--- src/rtl/sync_updown_counter_pkg.sv ---
// Shared counting definitions: direction encoding and the load-value clamp.
package counter_pkg;

    localparam logic DIR_UP   = 1'b1;
    localparam logic DIR_DOWN = 1'b0;

    // Out-of-range load values saturate to the top of the count range.
    function automatic int unsigned clamp_load(input int unsigned d, input int unsigned modulus);
        return (d < modulus) ? d : modulus - 1;
    endfunction

endpackage

--- src/rtl/sync_updown_counter_if.sv ---
// Control/status bundle of one counter stage; master drives controls, slave is the counter.
interface sync_updown_counter_if #(
    parameter int unsigned WIDTH = 4
);
    logic             CLR;
    logic             LOAD;
    logic [WIDTH-1:0] D;
    logic             EN;
    logic             UP;
    logic [WIDTH-1:0] Q;
    logic             TC;
    logic             WRAP;

    modport master (output CLR, LOAD, D, EN, UP, input Q, TC, WRAP);
    modport slave  (input CLR, LOAD, D, EN, UP, output Q, TC, WRAP);
endinterface

--- src/rtl/sync_updown_counter_tff_cell.sv ---
// Single T flip-flop bit cell with asynchronous active-low reset.
module tff_cell (
    output logic Q,
    input  logic T,
    input  logic CLK,
    input  logic RST_N
);
    logic r_q;

    always_ff @(posedge CLK or negedge RST_N) begin
        if (!RST_N)
            r_q <= 1'b0;
        else if (T)
            r_q <= ~r_q;
    end

    assign Q = r_q;
endmodule

--- src/rtl/sync_updown_counter.sv ---
// Modulo-N up/down counter built from T cells; every update is applied as a toggle mask.
module sync_updown_counter
    import counter_pkg::*;
#(
    parameter int unsigned WIDTH   = 4,
    parameter int unsigned MODULUS = 2**WIDTH
) (
    input  logic                  CLK,
    input  logic                  RST_N,
    sync_updown_counter_if.slave  bus
);
    localparam logic [WIDTH-1:0] MAX_Q = WIDTH'(MODULUS - 1);

    logic [WIDTH-1:0] w_q;
    logic [WIDTH-1:0] w_next;
    logic [WIDTH-1:0] w_t;
    logic [WIDTH-1:0] w_chain;
    logic [WIDTH-1:0] w_load_val;
    logic             w_count;
    logic             w_wrap;
    logic             r_wrap;

    assign w_count    = bus.EN & ~bus.CLR & ~bus.LOAD;
    assign w_wrap     = w_count & (((bus.UP == DIR_UP)   && (w_q == MAX_Q)) ||
                                   ((bus.UP == DIR_DOWN) && (w_q == '0)));
    assign w_load_val = WIDTH'(clamp_load(32'(bus.D), MODULUS));

    // Bit i toggles when all lower bits are 1 (up) or all are 0 (down).
    always_comb begin : carry_chain
        logic w_carry;
        w_carry = 1'b1;
        w_chain = '0;
        for (int i = 0; i < WIDTH; i++) begin
            w_chain[i] = w_carry;
            w_carry    = w_carry & ((bus.UP == DIR_UP) ? w_q[i] : ~w_q[i]);
        end
    end

    always_comb begin
        w_next = w_q;
        if (bus.CLR)
            w_next = '0;
        else if (bus.LOAD)
            w_next = w_load_val;
        else if (w_wrap)
            w_next = (bus.UP == DIR_UP) ? '0 : MAX_Q;

        w_t = '0;
        if (bus.CLR || bus.LOAD || w_wrap)
            w_t = w_q ^ w_next;
        else if (bus.EN)
            w_t = w_chain;
    end

    for (genvar g = 0; g < WIDTH; g++) begin : g_cell
        tff_cell u_cell (
            .Q     (w_q[g]),
            .T     (w_t[g]),
            .CLK   (CLK),
            .RST_N (RST_N)
        );
    end

    always_ff @(posedge CLK or negedge RST_N) begin
        if (!RST_N)
            r_wrap <= 1'b0;
        else
            r_wrap <= w_wrap;
    end

    assign bus.Q    = w_q;
    assign bus.TC   = w_wrap;
    assign bus.WRAP = r_wrap;
endmodule
--- src/flat_wrapper.sv ---
// flat-port wrapper written by rule: the top's interface ports become plain ports
module sync_updown_counter_flat import counter_pkg::*;
#(
    parameter int unsigned WIDTH   = 4,
    parameter int unsigned MODULUS = 2**WIDTH
)
  (CLK, RST_N, bus_CLR, bus_LOAD, bus_D, bus_EN, bus_UP, bus_Q, bus_TC, bus_WRAP);
  sync_updown_counter_if #(.WIDTH(WIDTH)) bus_i ();
  input  logic CLK;
  input  logic RST_N;
  input wire logic [$bits(bus_i.CLR)-1:0] bus_CLR;
  input wire logic [$bits(bus_i.LOAD)-1:0] bus_LOAD;
  input wire logic [$bits(bus_i.D)-1:0] bus_D;
  input wire logic [$bits(bus_i.EN)-1:0] bus_EN;
  input wire logic [$bits(bus_i.UP)-1:0] bus_UP;
  output wire logic [$bits(bus_i.Q)-1:0] bus_Q;
  output wire logic [$bits(bus_i.TC)-1:0] bus_TC;
  output wire logic [$bits(bus_i.WRAP)-1:0] bus_WRAP;
  assign bus_i.CLR = bus_CLR;
  assign bus_i.LOAD = bus_LOAD;
  assign bus_i.D = bus_D;
  assign bus_i.EN = bus_EN;
  assign bus_i.UP = bus_UP;
  assign bus_Q = bus_i.Q;
  assign bus_TC = bus_i.TC;
  assign bus_WRAP = bus_i.WRAP;
  sync_updown_counter #(.WIDTH(WIDTH), .MODULUS(MODULUS)) u_core (.CLK(CLK), .RST_N(RST_N), .bus(bus_i));
endmodule
--- config.mk ---
export PLATFORM = ihp-sg13g2
export DESIGN_NAME = sync_updown_counter_flat
export DESIGN_NICKNAME = d
export VERILOG_FILES = /design/src/rtl/sync_updown_counter_pkg.sv /design/src/rtl/sync_updown_counter_if.sv /design/src/rtl/sync_updown_counter_tff_cell.sv /design/src/rtl/sync_updown_counter.sv /design/src/flat_wrapper.sv
export SDC_FILE = /design/constraint.sdc
export NUM_CORES = 1
export LEC_CHECK = 0
export BUFFER_PORTS_ARGS = -buffer_cell sg13g2_buf_2
export CAP_MARGIN = 25
export CORE_AREA = 20 20 83 86
export CTS_CLUSTER_DIAMETER = 200
export DETAILED_ROUTE_END_ITERATION = 16
export DIE_AREA = 0 0 103 106
export PLACE_DENSITY = 0.44
export SLEW_MARGIN = 5
export SYNTH_ARGS = -nofsm -noshare
export SYNTH_HDL_FRONTEND = slang
export SYNTH_HIERARCHICAL = 1
export SYNTH_SLANG_ARGS = --single-unit
--- constraint.sdc ---
create_clock -name CLK -period 1.04 [get_ports CLK]
set_input_delay 0.052 -clock CLK [delete_from_list [all_inputs] [get_ports CLK]]
set_output_delay 0.052 -clock CLK [all_outputs]
set_load 0.1 [all_outputs]
==> results of run 1 <==
power by group through the flow:
stage | Combinational, mW | Sequential (mW) | Clock [mW]
floorplan | 0.166 | 0.742 | 0
finish | 0.554 | 0.481 | 0.111
global placement | 0.556 | 0.485 | 0
global route | 0.591 | 0.496 | 0.125
CTS | 0.560 | 0.483 | 0.113
detailed placement | 0.559 | 0.487 | 0
worst register-to-register path, stage delays in order (launching register included):
cell,delay [ns]
dfrbpq_2,0.21
or4_1,0.22
mux2_1,0.14
nand3b_1,0.05
nand3_1,0.08
xor2_1,0.11
kinds of logic after synthesis:
group           Yosys count  share of synthesized area [%]
simple gates             21                          31.51
flops                     5                          36.99
buf+inv                   3                          3.014
xor+xnor                  5                          10.96
mux                       1                          2.740
compound gates            9                          14.78
layer usage:
metal | GRT usage, % | vias to the layer above
Metal4 | 0 | 0
Metal5 | 0 | -
Metal3 | 3.325 | 0
Metal1 | - | 202
Metal2 | 5.701 | 160
final cells by class:
cell class	instances	share of cell area, %
repair buffers	18	19.83
multi-input cells	36	46.14
flip-flops and latches	5	29.02
inverters	2	1.253
clock inverters	1	0.6263
clock buffers	3	3.132
how the worst max path moves through the flow:
stage | from | endpoint | slack (ns) | depth (start not counted)
6_report | u_core/g_cell[2].u_cell/Q | bus_TC | 0.07 | 4
5_1_grt | u_core/g_cell[1].u_cell/Q | bus_TC | 0.02 | 4
4_1_cts | u_core/g_cell[2].u_cell/Q | bus_TC | 0.06 | 4
3_5_place_dp | u_core/g_cell[2].u_cell/Q | u_core/g_cell[0].u_cell/Q | 0.11 | 5
3_3_place_gp | u_core/g_cell[2].u_cell/Q | u_core/g_cell[0].u_cell/Q | 0.14 | 5
2_1_floorplan | u_core/g_cell[0].u_cell/Q | u_core/bus.WRAP | -0.24 | 3
synthesized netlist by cell type, drive strengths merged:
library cell	number	area share, %
a21o	2	3.8
a221oi	1	2.2
a22oi	2	3.3
buf	1	1.4
dfrbpq	5	37
inv	2	1.6
mux2	1	2.7
nand2b	2	2.7
nand3	6	8.2
nand3b	1	1.9
nand4	1	1.6
nor2	3	3.3
nor2b	5	7.4
o21ai	4	5.5
or3	2	4.1
or4	1	2.2
xnor2	1	2.2
xor2	4	8.8
through the flow:
step / area [µm²] / total power [mW]
after CTS: 869.1 / 1.156
final: 869.1 / 1.145
after floorplan: 673.1 / 0.9075
after global routing: 869.1 / 1.211
after global placement: 836.4 / 1.041
after detailed placement: 836.4 / 1.046
registers in the layout (all words and copies together) (netlist names):
register and flops:
u_core/bus.WRAP 1, u_core/g_cell.u_cell/Q 4
==> impl_metrics.env, run 1 <==
export IMPL_final_net_count=76
export IMPL_rrSetupSlack_ns=0.12
export IMPL_ys_warn_count=8
export IMPL_min_period_over_period_pct=92.99
export IMPL_multi_input_area_um2=401.0
export IMPL_netlist_area_um2=662.3
export IMPL_synth_seq_cells=5
export IMPL_power_leakage_nw=183.5
export IMPL_slew_limit_headroom_pct=91.34
export IMPL_cp_required_ns=0.99
export IMPL_overflow=0
export IMPL_rows=16
export IMPL_metal3_length_um=671
export IMPL_rsz0062_at_grt="no"
export IMPL_status="finished, final reports clean"
export IMPL_sequentialPowerShare_pct=42.0
export IMPL_root_buffer="buf_2"
export IMPL_yosysUniqueCellTypes=20
export IMPL_power_internal_uw=625.7
export IMPL_first_global_vias=404
export IMPL_reg2reg_from="u_core/g_cell[2].u_cell/Q"
export IMPL_critical_path_arrival_ns=0.92
export IMPL_synthToLayoutAreaGrowth_pct=31.23
export IMPL_max_cap_violations=0
export IMPL_finalClockSkew_ns=0.004773
export IMPL_fin_ws_ns=0.07290
export IMPL_die_area_mm2=0.01092
export IMPL_first_iter_violations=18
export IMPL_final_core_util_pct=23.03
export IMPL_top_layer_used="Metal3"
export IMPL_peakVddDrop_mv=1.034
export IMPL_htree_levels=1
export IMPL_r2r_end="u_core/g_cell[0].u_cell/Q"
export IMPL_cp_cell_sequence="or4_1 > mux2_1 > nor2_2 > buf_8"
export IMPL_tns_ns=0
export IMPL_gp_congestion=0.4724
export IMPL_instances_no_fill=65
export IMPL_setup_viol=0
export IMPL_worst_pin_slew_ns=0.2171
export IMPL_synth_area_per_cell_um2=15.05
export IMPL_post_cts_repair_setup_buffers=0
export IMPL_vias_per_cell=5.569
export IMPL_drcViolationCount=0
export IMPL_syn_num_nets=54
export IMPL_cts_resized=0
export IMPL_layout_commonest_cell="buf_2"
export IMPL_clock_fmax_mhz=1034
export IMPL_fin_crit_ns=0.9671
export IMPL_n_antenna_cell=0
export IMPL_switching_share_pct=45.33
export IMPL_fillers=279
export IMPL_drt_total_wl_mm=1.559
export IMPL_critPathMaxStageDelay_ns=0.22
export IMPL_path_buf_inv=1
export IMPL_boundaryPins=16
export IMPL_seqCellArea_um2=252.2
export IMPL_dr_wl_metal4_um=0
export IMPL_path_delay_family="simple AND/OR/NAND/NOR gates"
export IMPL_clockBufferDepth=2
export IMPL_track_usage_pct=2.167
export IMPL_timing_hold_ws_ns=0.1222
export IMPL_place_inst=61
export IMPL_grt_antenna_before_repair=0
export IMPL_ctsHoldBuffers=0
export IMPL_reg2reg_depth=5
export IMPL_cp_start_kind="register"
export IMPL_die_h_um=106
export IMPL_insertion_delay_ns=0.14
export IMPL_cts_tree="done"
export IMPL_numClockSinks=5
export IMPL_netlist_instances=44
export IMPL_wl_metal2_um=887
export IMPL_grt_pass1_wl_mm=2.527
export IMPL_endpoint_kind="primary output"
export IMPL_drv_fanout=0
export IMPL_wl_per_cell_um=23.98
export IMPL_initial_core_util_pct=17.55
export IMPL_crit_type="reg -> out"
export IMPL_slew_violations=0
export IMPL_pre_cts_slack_ns=0.1104
export IMPL_power_switching_uw=518.9
export IMPL_cts_made_buffers=3
export IMPL_finalHoldViolCount=0
export IMPL_dpl_hpwl_mm=1.297
export IMPL_drive_above_1_share_pct=38.46
export IMPL_pwr_share_comb_pct=48.4
export IMPL_layout_common_cells="buf_2, nand3_1"
export IMPL_path_clk_slew_ns=0.04
export IMPL_power_density_mw_per_mm2=1317
export IMPL_hp_class="in -> async"
export IMPL_grt_max_degree=9
export IMPL_detail_route_antenna_nets=0
export IMPL_io_buffers=15
export IMPL_dr_pass1_iters=2
export IMPL_taps=0
export IMPL_clkPwrFrac_pct=9.7
export IMPL_core_mm2=0.003774
export IMPL_die_w_um=103
export IMPL_slowest_stage="or4_1"
export IMPL_num_vias=362
export IMPL_ys_seq_area_share_pct=36.99
export IMPL_cp_max_fo=6
(Power assumes the default switching activity.)
==> inputs of run 2 (changes only) <==
--- a/config.mk
+++ b/config.mk
@@ -7,13 +7,12 @@
 export LEC_CHECK = 0
 export BUFFER_PORTS_ARGS = -buffer_cell sg13g2_buf_2
 export CAP_MARGIN = 25
-export CORE_AREA = 20 20 83 86
+export CORE_AREA = 18 18 81 84
 export CTS_CLUSTER_DIAMETER = 200
 export DETAILED_ROUTE_END_ITERATION = 16
-export DIE_AREA = 0 0 103 106
-export PLACE_DENSITY = 0.44
+export DIE_AREA = 0 0 99 102
+export PLACE_DENSITY = 0.47
 export SLEW_MARGIN = 5
 export SYNTH_ARGS = -nofsm -noshare
 export SYNTH_HDL_FRONTEND = slang
-export SYNTH_HIERARCHICAL = 1
 export SYNTH_SLANG_ARGS = --single-unit
==> run 2 against run 1 <==
Against the previous run:
- global-route usage increased by 0.49 points
- sequential power shrank 41%
- design area grew 12%
- highest routed layer is now Metal4
- sequential share of layout area down 3.6 points
- flip-flop and latch count unchanged
- critical path type unchanged
- register-to-register slack about the same
- routed wire length rose by 19%
- first-iteration DRC count is 39% higher
- synthesized area grew 17%
==> impl_metrics.env, run 2 <==
export IMPL_n_antenna_cell=0
export IMPL_die_area_mm2=0.01010
export IMPL_drive_above_1_share_pct=33.33
export IMPL_switching_share_pct=30.33
export IMPL_first_iter_violations=25
export IMPL_placed_area_um2=925.3
export IMPL_vias_per_cell=5.833
export IMPL_cp_start_kind="register"
export IMPL_min_period_over_period_pct=92.13
export IMPL_power_internal_uw=384.7
export IMPL_tns_ns=0
export IMPL_netlist_instances=59
export IMPL_critical_path_arrival_ns=0.91
export IMPL_synth_largest_area_cell="dfrbpq_1"
export IMPL_die_w_um=99
export IMPL_setup_viol=0
export IMPL_cp_max_fo=3
export IMPL_first_global_vias=449
export IMPL_detail_route_antenna_nets=0
export IMPL_track_usage_pct=2.660
export IMPL_clkPwrFrac_pct=20.3
export IMPL_final_net_count=89
export IMPL_hp_class="in -> reg"
export IMPL_finalInstanceArea_um2=976.1
export IMPL_synth_common_cells="a21oi_1, o21ai_1, dfrbpq_1, inv_1"
export IMPL_power_density_mw_per_mm2=566.0
export IMPL_metal3_length_um=909
export IMPL_peakVddDrop_mv=3.209
export IMPL_pwr_share_comb_pct=28.1
export IMPL_synth_ff_type="dfrbpq_1"
export IMPL_clockBufferDepth=2
export IMPL_netlist_area_um2=774.7
export IMPL_ys_warn_count=1
export IMPL_dr_wl_metal4_um=31
export IMPL_sequentialPowerShare_pct=51.6
export IMPL_htree_levels=1
export IMPL_synth_area_per_cell_um2=13.13
export IMPL_core_mm2=0.004010
export IMPL_drcViolationCount=0
export IMPL_worst_pin_slew_ns=0.2202
export IMPL_initial_core_util_pct=19.32
export IMPL_grt_pass1_wl_mm=2.793
export IMPL_die_h_um=102
export IMPL_overflow=0
export IMPL_endpoint_kind="primary output"
export IMPL_synth_seq_cells=5
export IMPL_layout_common_cells="buf_2, o21ai_1, a21oi_1"
export IMPL_synth_top_cell_area_share_pct=31.62
export IMPL_cts_made_buffers=3
export IMPL_cts_tree="done"
export IMPL_max_cap_violations=0
export IMPL_insertion_delay_ns=0.14
export IMPL_seqCellArea_um2=248.6
export IMPL_ys_seq_area_share_pct=31.62
export IMPL_rsz0062_at_grt="no"
export IMPL_multi_input_area_um2=451.8
export IMPL_boundaryPins=16
export IMPL_power_leakage_nw=191.0
export IMPL_dpl_hpwl_mm=1.479
export IMPL_synthToLayoutAreaGrowth_pct=26.00
export IMPL_grt_max_degree=9
export IMPL_fin_crit_ns=0.9581
export IMPL_cp_required_ns=0.99
export IMPL_finalClockSkew_ns=0.002326
export IMPL_fillers=296
export IMPL_drt_total_wl_mm=1.852
export IMPL_dr_pass1_iters=4
export IMPL_layout_commonest_cell="buf_2"
export IMPL_synth_area_leaders="dfrbpq_1, nor4_2, a21oi_1, o21ai_1, and2_1"
export IMPL_status="finished, final reports clean"
export IMPL_wl_per_cell_um=23.74
export IMPL_io_buffers=15
export IMPL_syn_num_nets=69
export IMPL_yosysUniqueCellTypes=22
export IMPL_num_vias=455
export IMPL_path_clk_slew_ns=0.04
export IMPL_timing_hold_ws_ns=0.07126
export IMPL_gp_congestion=0.4838
export IMPL_finalHoldViolCount=0
export IMPL_slew_limit_headroom_pct=91.22
export IMPL_taps=0
export IMPL_clock_fmax_mhz=1044
export IMPL_grt_antenna_before_repair=0
export IMPL_root_buffer="buf_2"
export IMPL_slew_violations=0
export IMPL_crit_type="reg -> out"
export IMPL_drv_fanout=0
export IMPL_rows=17
export IMPL_largest_reg_flops=4
export IMPL_ctsHoldBuffers=0
export IMPL_wl_metal2_um=911
export IMPL_numClockSinks=5
export IMPL_power_switching_uw=167.6
==> run 2: what timing repair did <==
| item | in CTS | in global routing |
|---|---|---|
| setup buffers | 1 | 1 |
| resized for setup | 0 | 2 |
| endpoints found under the hold margin | 0 | 0 |
| endpoints found under the setup margin | 1 | 1 |
| gates cloned | 0 | 0 |
| pin swaps | 1 | 2 |
==> run 2: cells by family (layout without fill, tap and decap cells) <==
| logic type | Yosys count | count (layout) | share of synthesized area [%] |
|---|---|---|---|
| simple gates | 25 | 25 | 34.66 |
| compound gates | 16 | 16 | 19.20 |
| buf+inv | 11 | 30 | 10.31 |
| flops | 5 | 5 | 31.62 |
| xor+xnor | 1 | 1 | 1.874 |
| mux | 1 | 1 | 2.342 |
==> run 2: metal layers <==
metal   share of wire (%)  global-route usage, %  vias up
Metal1                  -                      -      244
Metal2                 49                  6.112      203
Metal3                 49                  4.645        8
Metal4                1.7                      0        0
Metal5                  0                      0        -
==> run 2: through the flow <==
step	setup slack (ns)	utilization [%]	total power, mW	instances
floorplan	0.03994	-	0.3982	59
global placement	0.1492	23.08	0.4392	72
detailed placement	0.1064	23.08	0.4398	72
CTS	0.04057	24.07	0.5521	77
global route	0.0009158	24.34	0.5785	78
finish	0.08190	24.34	0.5525	78
==> run 2: critical path: stages (launching register included) <==
cell and delay, ns:
dfrbpq_1 0.22, nand4_1 0.17, o21ai_1 0.12, and2_2 0.15
buf_16 0.10
==> run 2: path summary, 6_finish.rpt <==
path	slack, ns	cells past startpoint	endpoint	startpoint
max reg2reg	0.13	5	u_core.g_cell[3].u_cell.Q	u_core.g_cell[2].u_cell.Q
min in group asynchronous	0.12	1	u_core.g_cell[1].u_cell.Q	RST_N
min reg2reg	0.43	2	u_core.g_cell[3].u_cell.Q	u_core.g_cell[3].u_cell.Q
min	0.07	2	u_core.g_cell[0].u_cell.Q	bus_CLR
max in group asynchronous	0.89	1	u_core.g_cell[3].u_cell.Q	RST_N
max	0.08	4	bus_TC	u_core.g_cell[2].u_cell.Q
==> run 2: layout make-up <==
| cell class | instances | share of cell area, % |
|---|---|---|
| Multi-Input combinational cell | 43 | 46.28 |
| Sequential cell | 5 | 25.46 |
| Timing Repair Buffer | 21 | 22.12 |
| Clock buffer | 3 | 2.788 |
| Inverter | 5 | 2.788 |
| Clock inverter | 1 | 0.5576 |
==> run 2: power groups by stage <==
| stage | sequential [mW] | clock [mW] | combinational (mW) |
|---|---|---|---|
| 3_3_place_gp | 0.287 | 0 | 0.152 |
| 5_1_grt | 0.286 | 0.127 | 0.166 |
| 6_report | 0.285 | 0.112 | 0.155 |
| 2_1_floorplan | 0.294 | 0 | 0.104 |
| 4_1_cts | 0.284 | 0.114 | 0.153 |
| 3_5_place_dp | 0.287 | 0 | 0.152 |
==> inputs of run 3 (changes only) <==
==> constraint.sdc (replaced) <==
create_clock -name CLK -period 0.93 [get_ports CLK]
set_input_delay 0.0465 -clock CLK [delete_from_list [all_inputs] [get_ports CLK]]
set_output_delay 0.0465 -clock CLK [all_outputs]
set_load 0.1 [all_outputs]
==> run 3 against run 2 <==
Against the previous run:
- critical path depth increased by 1
- combinational power is 15% higher
- count of clock-buffer cells in the layout unchanged
- worst setup slack worse by 0.074 ns
- highest routed layer is now Metal5
- register-to-register slack worse by 0.12 ns
- non-clock buffer count rose by 6
- routed wire length up 0.76%
- flip-flop and latch count unchanged
- sequential share of layout area down 0.86 points
- sequential power is 14% higher
==> impl_metrics.env, run 3 (synthesis gave the netlist of run 2 again) <==
export IMPL_status="finished, final reports clean"
export IMPL_first_global_vias=492
export IMPL_drt_total_wl_mm=1.866
export IMPL_grt_antenna_before_repair=0
export IMPL_ctsHoldBuffers=0
export IMPL_drv_fanout=0
export IMPL_wl_per_cell_um=22.21
export IMPL_die_w_um=99
export IMPL_min_delay_start="bus_CLR"
export IMPL_max_cap_violations=0
export IMPL_timing_hold_ws_ns=0.06561
export IMPL_die_area_mm2=0.01010
export IMPL_holdPathStages=2
export IMPL_critical_path_arrival_ns=0.93
export IMPL_slew_violations=0
export IMPL_clock_fmax_mhz=1085
export IMPL_finalClockSkew_ns=0.0004687
export IMPL_crit_type="reg -> reg"
export IMPL_fin_ws_ns=0.008234
export IMPL_numClockSinks=5
export IMPL_tns_ns=0
export IMPL_rrSetupSlack_ns=0.008
export IMPL_initial_core_util_pct=19.32
export IMPL_num_vias=464
export IMPL_vias_per_cell=5.524
export IMPL_htree_levels=1
export IMPL_synthToLayoutAreaGrowth_pct=32.32
export IMPL_detail_route_antenna_nets=0
export IMPL_cts_tree="done"
export IMPL_dpl_hpwl_mm=1.434
export IMPL_rsz0062_at_grt="yes"
export IMPL_slew_limit_headroom_pct=91.31
export IMPL_pre_cts_slack_ns=0.03349
export IMPL_largest_reg_flops=4
export IMPL_cp_start_kind="register"
export IMPL_worst_pin_slew_ns=0.2180
export IMPL_layout_common_cells="buf_2, buf_1, o21ai_1, a21oi_1, inv_1"
export IMPL_power_leakage_nw=186.7
export IMPL_n_antenna_cell=0
export IMPL_first_iter_violations=25
export IMPL_insertion_delay_ns=0.14
export IMPL_power_total_uw=625.4
export IMPL_drcViolationCount=0
export IMPL_overflow=0
export IMPL_peakVddDrop_mv=2.498
export IMPL_rows=17
export IMPL_reg2reg_depth=5
export IMPL_dr_pass1_iters=4
export IMPL_root_buffer="buf_2"
export IMPL_hp_class="in -> reg"
export IMPL_finalHoldViolCount=0
export IMPL_final_core_util_pct=25.57
export IMPL_io_buffers=15
export IMPL_drive_above_1_share_pct=34.52
export IMPL_clockBufferDepth=2
export IMPL_grt_max_degree=9
export IMPL_path_clk_slew_ns=0.04
export IMPL_cp_required_ns=0.94
export IMPL_cts_made_buffers=3
export IMPL_final_net_count=95
export IMPL_track_usage_pct=2.566
export IMPL_boundaryPins=16
export IMPL_core_mm2=0.004010
export IMPL_fillers=304
export IMPL_min_period_over_period_pct=99.11
export IMPL_r2r_end="u_core.g_cell[2].u_cell.Q"
export IMPL_layout_commonest_cell="buf_2"
export IMPL_fin_crit_ns=0.9218
export IMPL_power_density_mw_per_mm2=610.1
export IMPL_gp_congestion=0.4547
export IMPL_setup_viol=0
export IMPL_endpoint_kind="register"
export IMPL_die_h_um=102
export IMPL_cp_max_fo=6
export IMPL_grt_pass1_wl_mm=2.829
export IMPL_worstHoldEndpoint="u_core.g_cell[0].u_cell.Q"
export IMPL_taps=0
export IMPL_reg2reg_from="u_core.g_cell[0].u_cell.Q"
run 3: changes by cell type in the layout (fill, tap and decap cells not counted):
cell,previous run,this run
buf_1,6,11
dfrbpq_1,3,1
dfrbpq_2,2,4
buf_2,17,18
run 3: final cells by class:
class	instances	area, µm²	area share (%)
clock buffer	3	27.22	2.655
clock inverter	1	5.443	0.5310
inverter	5	27.22	2.655
multi-input combinational	43	451.8	44.07
sequential	5	252.2	24.60
timing repair buffer	27	261.3	25.49
run 3: worst max-delay path by stage:
| stage | start | end | slack (ns) | depth (start not counted) |
|---|---|---|---|---|
| CTS | u_core.g_cell[2].u_cell.Q | bus_TC | 0.0005 | 4 |
| global route | u_core.g_cell[0].u_cell.Q | bus_TC | -0.09 | 5 |
| finish | u_core.g_cell[0].u_cell.Q | u_core.g_cell[2].u_cell.Q | 0.008 | 5 |
| floorplan | u_core.g_cell[1].u_cell.Q | u_core.bus.WRAP | -0.03 | 3 |
| global placement | u_core.g_cell[2].u_cell.Q | u_core.g_cell[3].u_cell.Q | 0.03 | 4 |
| detailed placement | u_core.g_cell[2].u_cell.Q | u_core.g_cell[3].u_cell.Q | 0.03 | 4 |
run 3: where the power goes:
group          internal, mW  switching (mW)
Combinational        0.0597           0.119
Sequential            0.313          0.0120
Clock                0.0665          0.0549
Total                 0.439           0.186
run 3: per-layer routing:
layer	part of all wire [%]	vias up	wire, µm	GRT usage, %
Metal2	56	201	1042	6.253
Metal4	0.54	2	10	0
Metal3	43	6	798	4.199
Metal5	0.70	-	13	0
Metal1	-	255	-	-
run 3: worst max-delay path, stage by stage, from the launching register on:
cell and delay, ns:
dfrbpq_2 0.21, buf_2 0.09, or2_1 0.17, nor4_1 0.14, o21ai_1 0.11, a22oi_1 0.08
run 3: through the flow:
step / std cells / area [µm²]
2_1_floorplan: 59 / 780.2
3_3_place_gp: 72 / 929.0
3_5_place_dp: 72 / 929.0
4_1_cts: 78 / 976.1
5_1_grt: 84 / 1025
6_report: 84 / 1025
run 3: repair_timing:
action,4_1_cts,5_1_grt
pin swaps,2,2
setup buffers,2,6
setup endpoints to repair,1,4
resized for setup,0,2
